## src/rtl/datapath_pkg.sv

```systemverilog
// Shared constants for the pratica2 datapath: bus select codes, ALU opcodes
// and fixed field positions.
package datapath_pkg;

   localparam logic [3:0] SEL_R0  = 4'd0;
   localparam logic [3:0] SEL_R1  = 4'd1;
   localparam logic [3:0] SEL_R2  = 4'd2;
   localparam logic [3:0] SEL_R3  = 4'd3;
   localparam logic [3:0] SEL_R4  = 4'd4;
   localparam logic [3:0] SEL_R5  = 4'd5;
   localparam logic [3:0] SEL_R6  = 4'd6;
   localparam logic [3:0] SEL_R7  = 4'd7;
   localparam logic [3:0] SEL_G   = 4'd8;
   localparam logic [3:0] SEL_DIN = 4'd9;

   localparam logic [2:0] ALU_ADD = 3'd0;
   localparam logic [2:0] ALU_SUB = 3'd1;
   localparam logic [2:0] ALU_AND = 3'd2;
   localparam logic [2:0] ALU_OR  = 3'd3;
   localparam logic [2:0] ALU_XOR = 3'd4;
   localparam logic [2:0] ALU_SLT = 3'd5;
   localparam logic [2:0] ALU_SLL = 3'd6;
   localparam logic [2:0] ALU_SRL = 3'd7;

   localparam int IR_W   = 10;
   localparam int PC_IDX = 7;

endpackage

```

## src/rtl/datapath_alu.sv

```systemverilog
// Combinational ALU: result = op(a, b), truncated to DATA_W, no flags.
module datapath_alu
   import datapath_pkg::*;
#(
   parameter int DATA_W = 16
) (
   input  logic [DATA_W-1:0] a,
   input  logic [DATA_W-1:0] b,
   input  logic [2:0]        op,
   output logic [DATA_W-1:0] result
);

   always_comb begin
      result = '0;
      case (op)
         ALU_ADD: result = a + b;
         ALU_SUB: result = a - b;
         ALU_AND: result = a & b;
         ALU_OR:  result = a | b;
         ALU_XOR: result = a ^ b;
         ALU_SLT: result = {{(DATA_W-1){1'b0}}, (a < b)};
         ALU_SLL: result = a << b[3:0];
         ALU_SRL: result = a >> b[3:0];
         default: result = '0;
      endcase
   end

endmodule

```

## src/rtl/datapath_unit.sv

```systemverilog
// Execution datapath for pratica2: bus mux, R0-R7 (R7 = PC), A/G around the
// ALU, IR, memory address/data/write registers and the 3-bit step counter.
module datapath_unit
   import datapath_pkg::*;
#(
   parameter int DATA_W = 16
) (
   input  logic              clock,
   input  logic              reset,
   input  logic [DATA_W-1:0] din,
   input  logic [3:0]        mux_control,
   input  logic [7:0]        r_act,
   input  logic              a_act,
   input  logic              g_act,
   input  logic              ir_act,
   input  logic              addr_act,
   input  logic              dout_act,
   input  logic [2:0]        addsub,
   input  logic              incr_pc,
   input  logic              w_d,
   input  logic              counter_run,
   input  logic              counter_clear,
   output logic [2:0]        counter,
   output logic [IR_W-1:0]   ir,
   output logic [DATA_W-1:0] addr,
   output logic [DATA_W-1:0] dout,
   output logic              w,
   output logic [DATA_W-1:0] bus
);

   logic [DATA_W-1:0] r [8];
   logic [DATA_W-1:0] a_reg;
   logic [DATA_W-1:0] g_reg;
   logic [DATA_W-1:0] alu_result;

   always_comb begin
      bus = '0;
      if (mux_control <= SEL_R7)
         bus = r[mux_control[2:0]];
      else if (mux_control == SEL_G)
         bus = g_reg;
      else if (mux_control == SEL_DIN)
         bus = din;
   end

   datapath_alu #(.DATA_W(DATA_W)) u_alu (
      .a      (a_reg),
      .b      (bus),
      .op     (addsub),
      .result (alu_result)
   );

   always_ff @(posedge clock) begin
      if (reset) begin
         for (int i = 0; i < 8; i++)
            r[i] <= '0;
         a_reg   <= '0;
         g_reg   <= '0;
         ir      <= '0;
         addr    <= '0;
         dout    <= '0;
         w       <= 1'b0;
         counter <= 3'd0;
      end else begin
         for (int i = 0; i < 8; i++)
            if (r_act[i])
               r[i] <= bus;
         // An explicit PC write takes precedence; the increment is dropped.
         if (incr_pc && !r_act[PC_IDX])
            r[PC_IDX] <= r[PC_IDX] + DATA_W'(1);
         if (a_act)    a_reg <= bus;
         if (g_act)    g_reg <= alu_result;
         if (ir_act)   ir    <= din[IR_W-1:0];
         if (addr_act) addr  <= bus;
         if (dout_act) dout  <= bus;
         w <= w_d;
         if (counter_clear)
            counter <= 3'd0;
         else if (counter_run)
            counter <= counter + 3'd1;
      end
   end

endmodule

```

## config.mk

```make
export PLATFORM = asap7
export DESIGN_NAME = datapath_unit
export DESIGN_NICKNAME = d
export VERILOG_FILES = /design/src/rtl/datapath_pkg.sv /design/src/rtl/datapath_alu.sv /design/src/rtl/datapath_unit.sv
export SDC_FILE = /design/constraint.sdc
export NUM_CORES = 1
export LEC_CHECK = 0
export ABC_CLOCK_PERIOD_IN_PS = 380
export BUFFER_PORTS_ARGS = -buffer_cell BUFx2_ASAP7_75t_R
export CAP_MARGIN = 25
export CORE_ASPECT_RATIO = 0.8
export CORE_MARGIN = 1
export CORE_UTILIZATION = 52
export CORNER = BC
export CTS_CLUSTER_DIAMETER = 8
export DETAILED_ROUTE_END_ITERATION = 12
export PLACE_DENSITY_LB_ADDON = 0.08
export SYNTH_ARGS = -nofsm -noshare
export SYNTH_HDL_FRONTEND = slang
export SYNTH_SLANG_ARGS = --single-unit
```

## constraint.sdc

```tcl
# times in ps, capacitances in fF
create_clock -name clock -period 380 [get_ports clock]
set_input_delay 0 -clock clock [delete_from_list [all_inputs] [get_ports clock]]
set_output_delay 0 -clock clock [all_outputs]
set_load 0.5 [all_outputs]
```

# Yosys cells after proc, flatten, opt, wreduce, memory -nomap -nowiden
# Memory sizes are Yosys's and may differ from the RTL's.
# Index checks and enable logic that the tools add are counted.
[classes]
n_addsub = 4
n_mul = 0
div_mod_pow = 0
n_lt_le_gt_ge = 2
n_eq_ne = 9
shifts = 2
mux = 42
bitwise_logic = 12
reduce_logical = 4
[ops]
columns = ["operator", "count"]
rows = [
  ["$mux W16", 12],
  ["$pmux W16 S8", 1],
  ["$mux W1", 29],
  ["$add A16 B1 Y16 const B", 1],
  ["$add A16 B16 Y16", 1],
  ["$and A16 B16 Y16", 1],
  ["$lt A16 B16 Y1", 1],
  ["$or A16 B16 Y16", 1],
  ["$shl A16 B4 Y16", 1],
  ["$shr A16 B4 Y16", 1],
  ["$sub A16 B16 Y16", 1],
  ["$xor A16 B16 Y16", 1],
  ["$eq A3 B3 Y1 const B", 4],
  ["$or A1 B1 Y1", 9],
  ["$eq A4 B4 Y1 const B", 2],
  ["$eq A3 B2 Y1 const B", 2],
  ["$le A4 B3 Y1 const B", 1],
  ["$add A3 B1 Y3 const B", 1],
  ["$eq A3 B1 Y1 const B", 1],
  ["$logic_not A3 Y1", 1],
  ["$reduce_or A2 Y1", 1],
  ["$logic_and A1 B1 Y1", 1],
  ["$logic_not A1 Y1", 1],
]
[word_totals]
register_bits = 78
latch_bits = 0
ram_bits = 128
romBits = 0
inputBits = 42
elab_cells = 83
memories = 1
[memory_table]
columns = ["memory", "depth", "word_bits", "rd", "rd_ports_with_merged_regs", "wr", "line_no", "text"]
rows = [
  ["r", 8, 16, 2, 0, 8, "datapath_unit.sv:31", "logic [DATA_W-1:0] r [8];"],
]

# Depth between registers and ports, before layout
# Gate-level depths: netlist of the first run.
[depth]
ltp_word = 6
mapped_depth = 18
ltp_nobuf = 14

# By module
# From an unflattened synthesis of the first run, not the netlist that was laid out.
[hier_totals]
hier_cells = 1718
hier_area_um2 = 207.503
[by_module_without_submodules]
columns = ["mod", "instances", "cells_each", "area_each_um2", "seq_area_each_um2"]
rows = [
  ["datapath_unit", 1, 1155, 149.518, 60.070],
  ["datapath_alu", 1, 563, 57.985, 0.000],
]

# Worst setup path before layout of the first run
# No wires, ideal clock.
[synth_path]
kind = "register -> register"
startpoint = "mem r[7][1]"
endpoint = "reg g_reg[14]"
arrival_time_ps = 404.0
path_slack_ps = -39.1
stages_incl_launch_ff = 18
path_buffers = 4
period_less_slack_ps = 419.1
cell_sequence = "DFFHQNx1 AND2x2 AO21x1 AO221x1 OA21x2 BUFx3 INVx3 BUFx3 BUFx2 BUFx2 FAx1 MAJx2 AND3x1 OA211x2 OR5x1 NAND2x1 AO21x1 OA31x2"
[synth_rtl]
columns = ["element", "line_no", "text"]
rows = [
  ["start: declaration", "datapath_unit.sv:31", ""],
  ["end signal: assignment", "datapath_unit.sv:72", "if (g_act) g_reg <= alu_result;"],
  ["end: declaration", "datapath_unit.sv:33", "logic [DATA_W-1:0] g_reg;"],
]

==> results summary, run 1 <==
The total of buffers placed on input and output ports came out at 103. The leakage power came out at roughly 150 nW. The destination of the worst register-to-register timing path is g_reg[5]. Data on the critical path arrives at its endpoint at roughly 430 ps. The total die area is 502 µm².

After detailed routing, the average wire length per cell comes to 3.27 µm. The top-level I/O count is between 100 and 150. The number of buffers inserted by post-CTS setup repair came out at 0.

The setup slack after placement is 25.6 ps. Of the available clock period, the critical path in the final layout requires between 90% and 100%. IR analysis of the VDD net gives a maximum drop of 3.95 mV. In this run the number of H-tree levels came out at 1. The root buffer cell is BUFx8_ASAP7_75t_R.

After the last flow step, the layout net total stands at 1897. The final-report setup violation count came out at 0. The flop and latch count out of synthesis came out at 206.

For this run, the number of Yosys warnings is 1. Global routing consumed, over all layers together, 15.2% of the routing resources. Of the post-synthesis cell area, the dominant cell type holds 27.8%. The first TritonRoute pass finished after 4 iterations. The worst hold path was traced through 6 stages. After detailed routing, the number of vias per cell comes to 9.13. The design draws ~2.6 mW.

Ranked by total cell area, the synthesized netlist is headed by DFFHQNx1_ASAP7_75t_R 28%, OA211x2_ASAP7_75t_R 13%, NAND2x1_ASAP7_75t_R 9.6%. Summing over every cut layer, the via total after detailed routing is 18.2k. Adding up every negative setup slack in the final design gives 0 ps. Setup repair after global routing left no endpoint under its margin.

The share of async-settable or async-resettable flops after synthesis is 0%. The initial DRC count came out at 643. For the pin with the worst max-slew slack, the measured transition is 231 ps. Among all flip-flop cells after synthesis, the most frequent one is DFFHQNx1_ASAP7_75t_R. The fill cell instance count of the final layout is 2121.

The worst endpoint required time came out at 439 ps. For this block, wires on M2 add up to 2420 µm. TritonCTS built the clock tree. The top achievable clock speed came out at 2730 MHz. The max-slew headroom at the worst pin came out at 27.9%. The clock-pin slew on the worst setup and hold paths came out at around 13 ps.

The final count of hold timing violations came out at 0. The worst setup path is of the register to register kind. Synthesis handed over a netlist of 1748 instances.

For the worst-skew pair, the clock arrives at the later sink with an insertion delay of 68 ps. The final antenna diode count is 0. The chip height is 20.2 µm.

The routed design uses 2900 µm of M3 wire. The congestion estimate from routability-driven global placement came to 0.651. The largest total area in the synthesized netlist belongs to DFFHQNx1_ASAP7_75t_R. The register with the most flip-flops in the layout has ~130 of them. Counting every net in the synthesized netlist gives 1792. Cells with a size suffix above 1 make up around 46% of the layout. The largest fanout on the critical path is 44. Max-cap violations in this run came to 0. After detailed routing, the number of remaining DRC violations is 0.

The register containing the most flip-flops in the final layout is r. For the worst flop-to-flop path, the logic depth is 14. After synthesis the cells add up to approximately 220 µm². Relative to the synthesized area, the layout overhead comes to 8.29%. TritonCTS created 15 clock buffers.

The max-slew violation total from the final report was 0. Entering global routing, the biggest net connects 58 pins. The die is 24.8 µm wide. In this run the worst hold path is classified as input pin to register. By instance count, the leading cell after synthesis is OA211x2_ASAP7_75t_R. The worst setup path is launched from a register. By count the netlist is led by 242 x OA211x2_ASAP7_75t_R, 238 x NAND2x1_ASAP7_75t_R, 206 x DFFHQNx1_ASAP7_75t_R. After synthesis, flip-flops and latches occupy 27.8% of the total area. The minimum clock period came out at 366 ps.

The global-route wire length before repair came out at 9450 µm. The row count came out at 67. For this design the ratio of total power to cell area is 11000 mW/mm². The flow ran to the end, and the final reports show no timing, DRC or antenna violations. The setup slack on the worst flop-to-flop path is 14 ps.

The total routed wirelength came out at 6520 µm. For this configuration, the core starts out at a cell density of 52.6%. The region available for standard cell placement spans 411 µm². The worst flop-to-flop path startpoint is r[7][0]. The total overflow reported by the global router is 0. In this run the most critical hold path is launched from incr_pc.

The number of nets with antenna violations after detailed routing came out at 0. The worst setup path is captured at a register. The number of global-route vias before repair came out at 15.6k. The path with the worst hold slack has its endpoint at r[7][0]. The post-route worst setup slack came out at 13.5 ps.

The length of routed M4 wiring is 1070 µm. The final clock skew came out at 7.34 ps. The sum of net half-perimeters after detailed placement is 4630 µm. The average instance area after synthesis came out at between 0.1 and 0.15 µm². The clock passes through at most 3 buffers. Synthesis instantiated 48 different standard cells from the library.

The number of sinks handled by clock tree synthesis came out at 206.
-- metrics by stage --
step                std cells  area, µm²  utilization [%]  hold WS [ps]
finish                   1996        234             56.9          1.78
global route             1996        234             56.9          1.18
CTS                      1989        233             56.7         0.215
detailed placement       1882        220             53.6          14.1
global placement         1882        220             53.6          14.0
floorplan                1748        217                -          2.15
-- how the worst max path moves through the flow --
stage	startpoint	end	slack, ps	depth (start not counted)
after floorplan	r[7][1]	g_reg[14]	3	17
after global placement	mux_control[0]	g_reg[5]	28	13
after detailed placement	mux_control[0]	g_reg[15]	26	12
after CTS	r[7][0]	g_reg[5]	23	14
after global routing	r[7][0]	g_reg[5]	8	14
final	r[7][0]	g_reg[5]	14	14
-- repair_timing --
item                                   CTS  global route
gates resized for setup                  0             0
hold buffers                            81             4
endpoints found under the hold margin   43            15
-- cell type report --
type,count,area (µm²),area share [%]
clock buffer,17,4.68,2.00
clock inverter,9,2.10,0.896
tap,134,3.91,1.67
sequential,206,60.1,25.6
inverter,125,5.60,2.39
timing repair buffer,251,19.9,8.50
multi-input combinational,1254,138,58.9
-- cell usage in the layout, fill, tap and decap left out, types with 14 or more instances in the layout --
cell type,instances
NAND2x1_ASAP7_75t_R,238
AND2x2_ASAP7_75t_R,139
BUFx2_ASAP7_75t_R,189
OR3x1_ASAP7_75t_R,30
OA22x2_ASAP7_75t_R,14
INVx1_ASAP7_75t_R,120
AO21x1_ASAP7_75t_R,131
XNOR2x2_ASAP7_75t_R,25
AO22x1_ASAP7_75t_R,18
OR4x1_ASAP7_75t_R,23
OAI21x1_ASAP7_75t_R,27
AOI21x1_ASAP7_75t_R,29
BUFx3_ASAP7_75t_R,56
MAJx2_ASAP7_75t_R,24
DFFHQNx1_ASAP7_75t_R,206
OR2x2_ASAP7_75t_R,18
AND3x1_ASAP7_75t_R,26
AO221x1_ASAP7_75t_R,54
NOR2x1_ASAP7_75t_R,35
OA21x2_ASAP7_75t_R,57
OA211x2_ASAP7_75t_R,242
AO211x2_ASAP7_75t_R,15
AOI211x1_ASAP7_75t_R,17
-- critical path, stage by stage (launching register included) --
cell and delay, ps:
DFFHQNx1_ASAP7_75t_R 38, AND2x2_ASAP7_75t_R 18, AO21x1_ASAP7_75t_R 16, AO221x1_ASAP7_75t_R 28
BUFx3_ASAP7_75t_R 22, OA21x2_ASAP7_75t_R 29, INVx2_ASAP7_75t_R 11, BUFx6f_ASAP7_75t_R 24
AO211x2_ASAP7_75t_R 29, OA21x2_ASAP7_75t_R 21, AOI211x1_ASAP7_75t_R 16, OR3x1_ASAP7_75t_R 23
AO221x1_ASAP7_75t_R 21, OA211x2_ASAP7_75t_R 27, BUFx2_ASAP7_75t_R 14
-- power by group --
group / switching (mW) / leakage, nW / internal (mW)
clock network: 0.372 / 5.89 / 0.377
registers: 0.0511 / 33.2 / 0.890
logic: 0.469 / 110 / 0.424
-- per-layer routing --
metal	global-route usage [%]	share of wire [%]
M7	0	0
M6	0	0.092
M5	1.92	1.8
M4	6.60	16
M3	28.4	44
M2	37.4	37
-- kinds of logic (layout without fill, tap and decap cells) --
family / after synthesis / count (layout) / synth area share (%)
AOI/OAI and AO/OA: 663 / 663 / 37.6
and+or+nand+nor: 531 / 531 / 22.0
buffers and inverters: 288 / 402 / 8.45
DFF: 206 / 206 / 27.8
xor gates and xnor gates: 34 / 34 / 2.52
adders and majority gates: 26 / 26 / 1.64
No activity file was read; power rests on OpenSTA's default activity.
==> run 2, diff against run 1 <==
CORE_UTILIZATION = 25   (was 52)
==> results summary, run 2 (synthesized netlist as in run 1, its figures left out) <==
Status: complete, no violations (unchanged). The detailed-route via count is 18.3k (was 18.2k). The worst flop-to-flop path startpoint is r[7][1] (was r[7][0]). The register containing the most flip-flops in the final layout was r (unchanged). The share of the cycle needed by the critical path after routing came to 97.6% (was 96.4%).

The most common cell after layout, fill and taps aside is OA211x2_ASAP7_75t_R (unchanged). The combinational share of power came out at 30.9% (was 34.6%). The leakage power is 156 nW (was 149 nW). The number of global-route vias before repair is 15.5k (was 15.6k).

The horizontal die dimension is 34.9 µm (was 24.8 µm). The number of gates resized after cts came out at 0 (unchanged). The buffer depth of the longest clock path is 3 (unchanged). The startpoint of the worst setup timing path is r[7][1] (was r[7][0]). The element type at the critical path start is a register (unchanged). The net total in the final layout is 1941 (was 1897). The number of buffers inserted by post-CTS setup repair is 0 (unchanged).

The actual slew at the worst max-slew pin came out at 212 ps (was 231 ps). The total clock buffers created by CTS is 22 (was 15). The number of detailed-routing iterations run before antenna repair is 4 (unchanged). The post-detailed-route via-to-cell ratio is 8.50 (was 9.13). The setup slack on the worst flop-to-flop path came out at 9 ps (was 14 ps). The initial DRC count came to 631 (was 643). The row count was 97 (was 67).

The internal power came out at 1.97 mW (was 1.69 mW). The type of the setup path with the least slack is register to register (unchanged). The DRC violations left came out at 0 (unchanged).

The number of hold buffers added after CTS is 99 (was 81). The number of flip-flops in the largest register came to 128 (unchanged). The number of nets with antenna violations after detailed routing was 0 (unchanged). The total core area came out at 860 µm² (was 411 µm²). The max-slew headroom at the worst pin is 33.8% (was 27.9%). The number of cell instances on the worst register-to-register path is 13 (was 14). The timing endpoint of the critical path is g_reg[5] (unchanged). The post-layout instance area came to 246 µm² (was 234 µm²). The top-level I/O count is 104 (unchanged).

The critical path's top delay family is compound AO/OA/AOI/OAI gates (unchanged). The proportion of total power due to net switching came to 33.7% (was 34.5%). The final antenna diode count is 0 (unchanged).

The buffers plus inverters on the worst setup path is 3 (was 4). The largest fanout on the critical path is 54 (was 44). The clock power share came out at 37.2% (was 29.0%). The pin count of the biggest net entering global routing came to 55 (was 58).

The minimum clock period is 371 ps (was 366 ps). The routed wirelength normalized by instance count came out at 3.75 µm (was 3.27 µm). Unrepaired setup endpoints after global routing: false (unchanged). The maximum level of the CTS H-tree came out at 1 (unchanged).

The total negative slack is 0 ps (unchanged). The total overflow reported by the global router is 0 (unchanged). The worst endpoint required time came out at 445 ps (was 439 ps). The final clock skew is 8.06 ps (was 7.34 ps).

The total die area is 987 µm² (was 502 µm²). The total of buffers placed on input and output ports came out at 103 (unchanged). The class of the worst hold path is input pin to register (unchanged). The clock-pin slew on the worst setup and hold paths came to 13 ps (about the same). The peak per-stage delay on the critical path came out at 47 ps (was 38 ps). The destination of the worst register-to-register timing path is g_reg[5] (unchanged).

The slowest stage cell on the critical path is DFFHQNx1_ASAP7_75t_R (unchanged). The initial core utilization came out at 25.2% (was 52.6%). The final count of hold timing violations was 0 (unchanged).

CP cell instances: AND2x2 > AO21x1 > AO221x1 > OA21x2 > INVx4 > BUFx6f > AO211x2 > OA21x2 > AOI211x1 > OR3x1 > AO221x1 > OA211x2 > BUFx2 (was AND2x2 > AO21x1 > AO221x1 > BUFx3 > OA21x2 > INVx2 > BUFx6f > AO211x2 > OA21x2 > AOI211x1 > OR3x1 > AO221x1 > OA211x2 > BUFx2). Commonest cells after routing, fill and taps aside: 242 x OA211x2_ASAP7_75t_R, 238 x NAND2x1_ASAP7_75t_R, 206 x DFFHQNx1_ASAP7_75t_R (unchanged). The area after detailed placement came out at 227 µm² (was 220 µm²). The switching power summed over all nets came to 1.00 mW (was 892 µW). The global-route wire length before repair came out at 11200 µm (was 9450 µm).

The maximum ir drop on the vdd rail came out at 7.94 mV (was 3.95 mV). The global-route usage over all layers came to 9.52% (was 15.2%). The share of cells above drive strength 1 is 47.0% (was 45.5%). The total routed wirelength came out at 8090 µm (was 6520 µm). The clock tree from TritonCTS is built (unchanged).

The root buffer cell was BUFx8_ASAP7_75t_R (unchanged). The endpoint arrival time on the critical path is 436 ps (was 426 ps). The total power per unit cell area came out at 12100 mW/mm² (was 11000 mW/mm²). The chip height is 28.3 µm (was 20.2 µm). The depth of the critical timing path with buffers and inverters included came out at 13 (was 14).

The max-slew violation total from the final report is 0 (unchanged). The area overhead of the layout relative to synthesis was 13.7% (was 8.29%). The top achievable clock speed came out at 2700 MHz (was 2730 MHz). The final weighted congestion in routability-driven placement was 0.591 (was 0.651). The number of sinks handled by clock tree synthesis came out at 206 (unchanged). The sum of net half-perimeters after detailed placement is 6030 µm (was 4630 µm). The max-cap violation count came out at 0 (unchanged).

The final-report setup violation count came to 0 (unchanged). The kind of end point of the critical path is a register (unchanged). The clock latency on the worst-skew pair came to 73 ps (was 68 ps). The part of the power in registers is 31.9% (was 36.5%).
==> run 2: cell count changes in the layout (fill, tap and decap cells not counted), sizes merged <==
| cell | delta |
|---|---|
| CKINVDC | +4 |
| BUF | +47 |
==> run 2: metrics by stage <==
stage	hold WS (ps)	util [%]	total power, mW	cells	setup WS [ps]
after floorplan	2.15	-	1.68	1748	2.70
after global placement	14.0	26.2	1.87	2008	25.2
after detailed placement	13.8	26.4	1.86	2014	20.6
after CTS	0.368	28.6	2.99	2153	29.3
after global routing	2.46	28.6	3.06	2156	0.208
final	3.58	28.6	2.97	2156	9.16
==> run 2: power groups by stage <==
stage	clock [mW]	sequential, mW	combinational, mW
2_1_floorplan	0	0.955	0.725
3_3_place_gp	0	0.972	0.896
3_5_place_dp	0	0.972	0.892
4_1_cts	1.12	0.949	0.917
5_1_grt	1.15	0.952	0.956
6_report	1.11	0.948	0.918
==> run 2: layout make-up <==
| type | instances | area (µm²) |
|---|---|---|
| clock inverter | 13 | 3.46 |
| inverter | 125 | 5.61 |
| timing repair buffer | 288 | 23.8 |
| sequential | 206 | 60.1 |
| fill | 3967 | 614 |
| multi-input combinational | 1254 | 138 |
| tap | 243 | 7.09 |
| clock buffer | 27 | 8.03 |
==> run 2: worst min path at each step <==
stage	endpoint	depth (start not counted)	startpoint
2_1_floorplan	w	1	w_d
3_3_place_gp	w	2	w_d
3_5_place_dp	w	2	w_d
4_1_cts	r[2][6]	4	r_act[2]
5_1_grt	r[5][4]	6	r_act[5]
6_report	dout[15]	4	reset
==> run 2: per-layer routing <==
layer  vias to the layer above  routed length [µm]  GRT usage (%)  share of wire (%)
M1                        6599                   -              -                  -
M5                           0                 116           1.01                1.4
M3                        1007                3540           17.5                 44
M4                          81                 647           2.85                8.0
M7                           -                   0              0                  0
M2                       10600                3790           25.1                 47
M6                           0                   0              0                  0
==> run 2: worst reg2reg max path, stage by stage, from the launching register on <==
cell,delay [ps]
DFFHQNx1_ASAP7_75t_R,47
AND2x2_ASAP7_75t_R,21
AO21x1_ASAP7_75t_R,18
AO221x1_ASAP7_75t_R,25
OA21x2_ASAP7_75t_R,25
INVx4_ASAP7_75t_R,9
BUFx6f_ASAP7_75t_R,20
AO211x2_ASAP7_75t_R,76
OA21x2_ASAP7_75t_R,21
AOI211x1_ASAP7_75t_R,16
OR3x1_ASAP7_75t_R,22
AO221x1_ASAP7_75t_R,21
OA211x2_ASAP7_75t_R,27
BUFx2_ASAP7_75t_R,15
